## src/rtl/mem_str_fwd_ctrl.sv

```systemverilog
// Store-data forwarding select and data-memory write handshake for the MEM stage.
// Latches per-field forwarding selects on store acceptance and holds them while waiting for mem_ack.
//
// state | meaning
// IDLE  | no store outstanding; selects driven to zero
// REQ   | store write requested; pipeline frozen, selects held, wait counter running

module mem_str_fwd_ctrl #(
   parameter int unsigned TIMEOUT = 15
) (
   input  logic       clock,
   input  logic       reset,
   input  logic       ex_mem_valid,
   input  logic       ex_mem_store,
   input  logic [3:0] ex_mem_src_top,
   input  logic [3:0] ex_mem_src_bot,
   input  logic       mem_wb_valid,
   input  logic       mem_wb_we_top,
   input  logic [3:0] mem_wb_dst_top,
   input  logic       mem_wb_we_bot,
   input  logic [3:0] mem_wb_dst_bot,
   input  logic       mem_ack,
   output logic [2:0] sel_signal_top,
   output logic [2:0] sel_signal_bot,
   output logic       mem_wr_req,
   output logic       pipe_stall,
   output logic       err_timeout
);

   typedef enum logic {IDLE, REQ} state_t;

   localparam logic [3:0] CNT_LAST = 4'(TIMEOUT - 1);

   state_t     state_q, state_d;
   logic [3:0] cnt_q, cnt_d;
   logic [2:0] sel_top_q, sel_top_d;
   logic [2:0] sel_bot_q, sel_bot_d;
   logic       req_q, req_d;
   logic       err_q, err_d;

   logic       hit_top_t, hit_top_b, hit_bot_t, hit_bot_b;
   logic [2:0] fwd_top, fwd_bot;

   assign hit_top_t = mem_wb_valid & mem_wb_we_top & (mem_wb_dst_top == ex_mem_src_top);
   assign hit_top_b = mem_wb_valid & mem_wb_we_bot & (mem_wb_dst_bot == ex_mem_src_top);
   assign hit_bot_t = mem_wb_valid & mem_wb_we_top & (mem_wb_dst_top == ex_mem_src_bot);
   assign hit_bot_b = mem_wb_valid & mem_wb_we_bot & (mem_wb_dst_bot == ex_mem_src_bot);

   // MEM/WB top result wins when both halves of MEM/WB target the same source
   assign fwd_top = hit_top_t ? 3'b010 : (hit_top_b ? 3'b100 : 3'b001);
   assign fwd_bot = hit_bot_t ? 3'b010 : (hit_bot_b ? 3'b100 : 3'b001);

   always_comb begin
      state_d   = state_q;
      cnt_d     = cnt_q;
      sel_top_d = sel_top_q;
      sel_bot_d = sel_bot_q;
      req_d     = req_q;
      err_d     = err_q;
      case (state_q)
         IDLE: begin
            if (ex_mem_valid && ex_mem_store) begin
               state_d   = REQ;
               cnt_d     = 4'd0;
               sel_top_d = fwd_top;
               sel_bot_d = fwd_bot;
               req_d     = 1'b1;
            end else begin
               sel_top_d = 3'b000;
               sel_bot_d = 3'b000;
               req_d     = 1'b0;
            end
         end
         REQ: begin
            if (mem_ack || (cnt_q == CNT_LAST)) begin
               state_d   = IDLE;
               sel_top_d = 3'b000;
               sel_bot_d = 3'b000;
               req_d     = 1'b0;
               // an ack arriving on the final allowed cycle still counts as success
               if (!mem_ack) err_d = 1'b1;
            end else begin
               cnt_d = cnt_q + 4'd1;
            end
         end
         default: state_d = IDLE;
      endcase
   end

   always_ff @(posedge clock) begin
      if (reset) begin
         state_q   <= IDLE;
         cnt_q     <= 4'd0;
         sel_top_q <= 3'b000;
         sel_bot_q <= 3'b000;
         req_q     <= 1'b0;
         err_q     <= 1'b0;
      end else begin
         state_q   <= state_d;
         cnt_q     <= cnt_d;
         sel_top_q <= sel_top_d;
         sel_bot_q <= sel_bot_d;
         req_q     <= req_d;
         err_q     <= err_d;
      end
   end

   assign sel_signal_top = sel_top_q;
   assign sel_signal_bot = sel_bot_q;
   assign mem_wr_req     = req_q;
   assign pipe_stall     = req_q;
   assign err_timeout    = err_q;

endmodule

```

## config.mk

```make
export PLATFORM = asap7
export DESIGN_NAME = mem_str_fwd_ctrl
export DESIGN_NICKNAME = d
export VERILOG_FILES = /design/src/rtl/mem_str_fwd_ctrl.sv
export SDC_FILE = /design/constraint.sdc
export NUM_CORES = 1
export LEC_CHECK = 0
export ABC_AREA = 1
export BUFFER_PORTS_ARGS = -buffer_cell BUFx4_ASAP7_75t_R
export CELL_PAD_IN_SITES_DETAIL_PLACEMENT = 0
export CELL_PAD_IN_SITES_GLOBAL_PLACEMENT = 1
export CORE_AREA = 1 1 7.9 6.7
export CORNER = BC
export DETAILED_ROUTE_END_ITERATION = 10
export DIE_AREA = 0 0 8.9 7.7
export PLACE_DENSITY_LB_ADDON = 0.1
export SLEW_MARGIN = 0
export SYNTH_ARGS = -nofsm -noshare
export SYNTH_HDL_FRONTEND = slang
export SYNTH_SLANG_ARGS = --single-unit
```

## constraint.sdc

```tcl
# times in ps, capacitances in fF
create_clock -name clock -period 229 [get_ports clock]
set_input_delay 45.8 -clock clock [delete_from_list [all_inputs] [get_ports clock]]
set_output_delay 45.8 -clock clock [all_outputs]
set_load 2 [all_outputs]
```

==> results.tsv <==
stage	metric	value	unit
worst_hold_path	worstHoldPathCells	2	
layout	drive_gt1_share	44.0	%
cts	cts_tree	done	
sta	fmax	6120	MHz
route	totalWireLength	245	um
cts	clk_latency	31	ps
floorplanning	io-pin-count	33	
synth	yosys.area_share.simple	32.9	%
setup_path	crit_buf_inv	2	
synth	synthAdderAreaFrac	0	%
floorplanning	initial_core_util	38.1	%
route	vias	962	
cts	cts-root-buf	BUFx2	
layout	finalInstanceArea	18.8	um2
synth	syn_nets	139	
synth	synth_top_area_share	26.9	%
route	drt-pass1-iter-count	2	
outcome	status	finished, final reports clean	
cts	ctsResizeCount	0	
setup_path	slowest_stage	DFFHQNx1	
synth	synth_cell_types	19	
floorplanning	die_area	68.5	um2
cts	cts_buffers	3	
place	placed_area	18.5	um2
synth	yosysSeqAreaShare	26.9	%
worst_hold_path	whs_endpoint	cnt_q[3]$_SDFFE_PP0P_	
cts	path_clk_slew	18	ps
setup_path	cp_top_family	simple AND/OR/NAND/NOR gates	
layout	final_core_util	50.7	%
setup_path	path_depth	6	
power_and_ir_drop	power_leakage	0.0122	uW
synth	ys_warn_count	1	
power_and_ir_drop	powerDensity	10800	nW/um2
setup_path	r2r_start	state_q$_SDFF_PP0_	
sta	post-route-period-util	71.4	%
setup_path	cp_max_fo	5	
synth	synth-seq-cells	13	
setup_path	startpoint_type	flop	
layout	final_nets	175	
cts	ctsHoldBuffers	0	
synth	syn_inst	115	
route	drt-wirelength-per-cell	1.29	um
sta	rsz0062_at_grt	no	
global_routing	grt_max_degree	12	
floorplanning	die_y	7.70	um
layout	syn2layout_area_growth	33.1	%
cts	h-tree-depth	1	
synth	synthesis.area	14.1	um2
floorplanning	die-width	8.90	um
floorplanning	core-area	37.0	um2
power_and_ir_drop	peakVddDrop	3110	uV
synth	synth_compound_area_share	15.0	%
sta	fin_worst_skew	1.95	ps
synth	synth.avg_cell_area	0.123	um2
route	drt-initial-drc-count	9	
worst_hold_path	hold_start	reset	
cts	clock_path_buffers	2	
global_routing	grt_pass1_vias	1053	
global_routing	grt_util_all_layers	4.90	%
setup_path	required	252	ps
setup_path	path_cells	NAND3x1 -> INVx1 -> NOR2x2 -> INVx4 -> OR2x2 -> AOI21x1	
cts	cts.sink_count	13	
place	gp_congestion	0.492	
worst_hold_path	hp-class	in -> reg	
global_routing	grt.overflow.total	0	
synth	synth_xor_area_share	17.0	%
global_routing	grt_pass1_wl	421	um
layout	n_antenna_cell	0	
sta	maxSlewHeadroom	86.3	%
setup_path	startpoint	state_q$_SDFF_PP0_	
setup_path	rrSetupSlack	66	ps
route	drc	0	
route	drtAntennaViolNets	0	
setup_path	rr_endpoint	cnt_q[3]$_SDFFE_PP0P_	
setup_path	cp_slowest_stage_delay	49	ps
sta	fin_crit	163	ps
job	maxCapViolCount	0	
setup_path	path_class	reg -> reg	
synth	netlist_top_cells_area	DFFHQNx1 (27%), XOR2x2 (16%), NAND2x1 (11%)	
route	via_per_inst	5.06	
sta	tightest_slew	43.9	ps
setup_path	arrival	186	ps
place	port_buffers	32	
sta	timing_hold_violations_final	0	
sta	finalSetupViolCount	0	
cts	cts_setup_buffers	0	
sta	slew_viol_final	0	
synth	synth_comb_area_leader	simple AND/OR/NAND/NOR gates	
floorplanning	rows	20	
synth	synth_largest_area_cell	DFFHQNx1	
sta	holdWs	32.5	ps
setup_path	endpoint_kind	flop	
setup_path	rr_worst_depth	6	
place	post-dp-hpwl	222	um
sta	finalSetupTns	0	ps
[registers in the layout (all words and copies together) (netlist names)]
register / flops
cnt_q: 4
err_timeout: 1
state_q: 1
mem_wr_req: 1
sel_signal_bot: 3
sel_signal_top: 3
[cells by family after synthesis]
family / Yosys count
compound gates: 19
xor+xnor: 15
simple gates: 44
flops: 13
buf+inv: 24
[layout make-up]
class	instances	area [um2]
well taps	40	1.17
repair buffers	33	3.35
inverters	22	1.02
clock buffers	4	0.292
fillers	216	18.3
multi-input cells	78	9.16
flip-flops and latches	13	3.79
[cell usage after synthesis, drive strengths merged]
cell and number:
AND2 1, DFFHQN 13, AOI21 13, OR2 2
OR4 1, OA21 5, NAND2 18, XNOR2 1
AO21 1, NAND3 6, BUF 2, NOR2 11
NOR3 2, INV 22, XOR2 14, AND3 3
[report_power, final]
group	switching [uW]	total [uW]	internal [uW]
combinational	28.1	62.3	34.2
clock	28.2	51.5	23.2
sequential	1.30	88.8	87.5
[per-layer routing]
metal | track usage (%) | routed length [um] | part of all wire, % | up-vias
M1 | - | - | - | 422
M2 | 10.2 | 97 | 40 | 473
M3 | 8.36 | 95 | 39 | 46
M4 | 3.55 | 30 | 12 | 21
M5 | 2.25 | 21 | 8.6 | 0
M6 | 0 | 0 | 0 | 0
M7 | 0 | 0 | 0 | -
[placed cells by master (no fill, tap or decap), types with 2 or more instances in the layout]
master     n
AND3x1     3
AOI21x1   13
BUFx2      4
BUFx4     32
DFFHQNx1  13
INVx1     20
NAND2x1   18
NAND3x1    6
NOR2x1     8
NOR2x2     3
NOR3x1     2
OA21x2     5
OR2x2      2
XOR2x2    14
[per-stage QoR]
stage | worst slack (ps) | total power [uW] | instances
2_1_floorplan | 58.7 | 132 | 115
3_3_place_gp | 51.7 | 154 | 186
3_5_place_dp | 50.8 | 155 | 186
4_1_cts | 66.1 | 204 | 190
5_1_grt | 57.6 | 209 | 190
6_report | 65.6 | 203 | 190
[worst max-delay path by stage]
stage / slack, ps / to
2_1_floorplan: 59 / cnt_q[3]$_SDFFE_PP0P_
3_3_place_gp: 52 / cnt_q[3]$_SDFFE_PP0P_
3_5_place_dp: 51 / cnt_q[3]$_SDFFE_PP0P_
4_1_cts: 66 / cnt_q[3]$_SDFFE_PP0P_
5_1_grt: 58 / cnt_q[3]$_SDFFE_PP0P_
6_report: 66 / cnt_q[3]$_SDFFE_PP0P_
No activity file was read; power rests on OpenSTA's default activity.
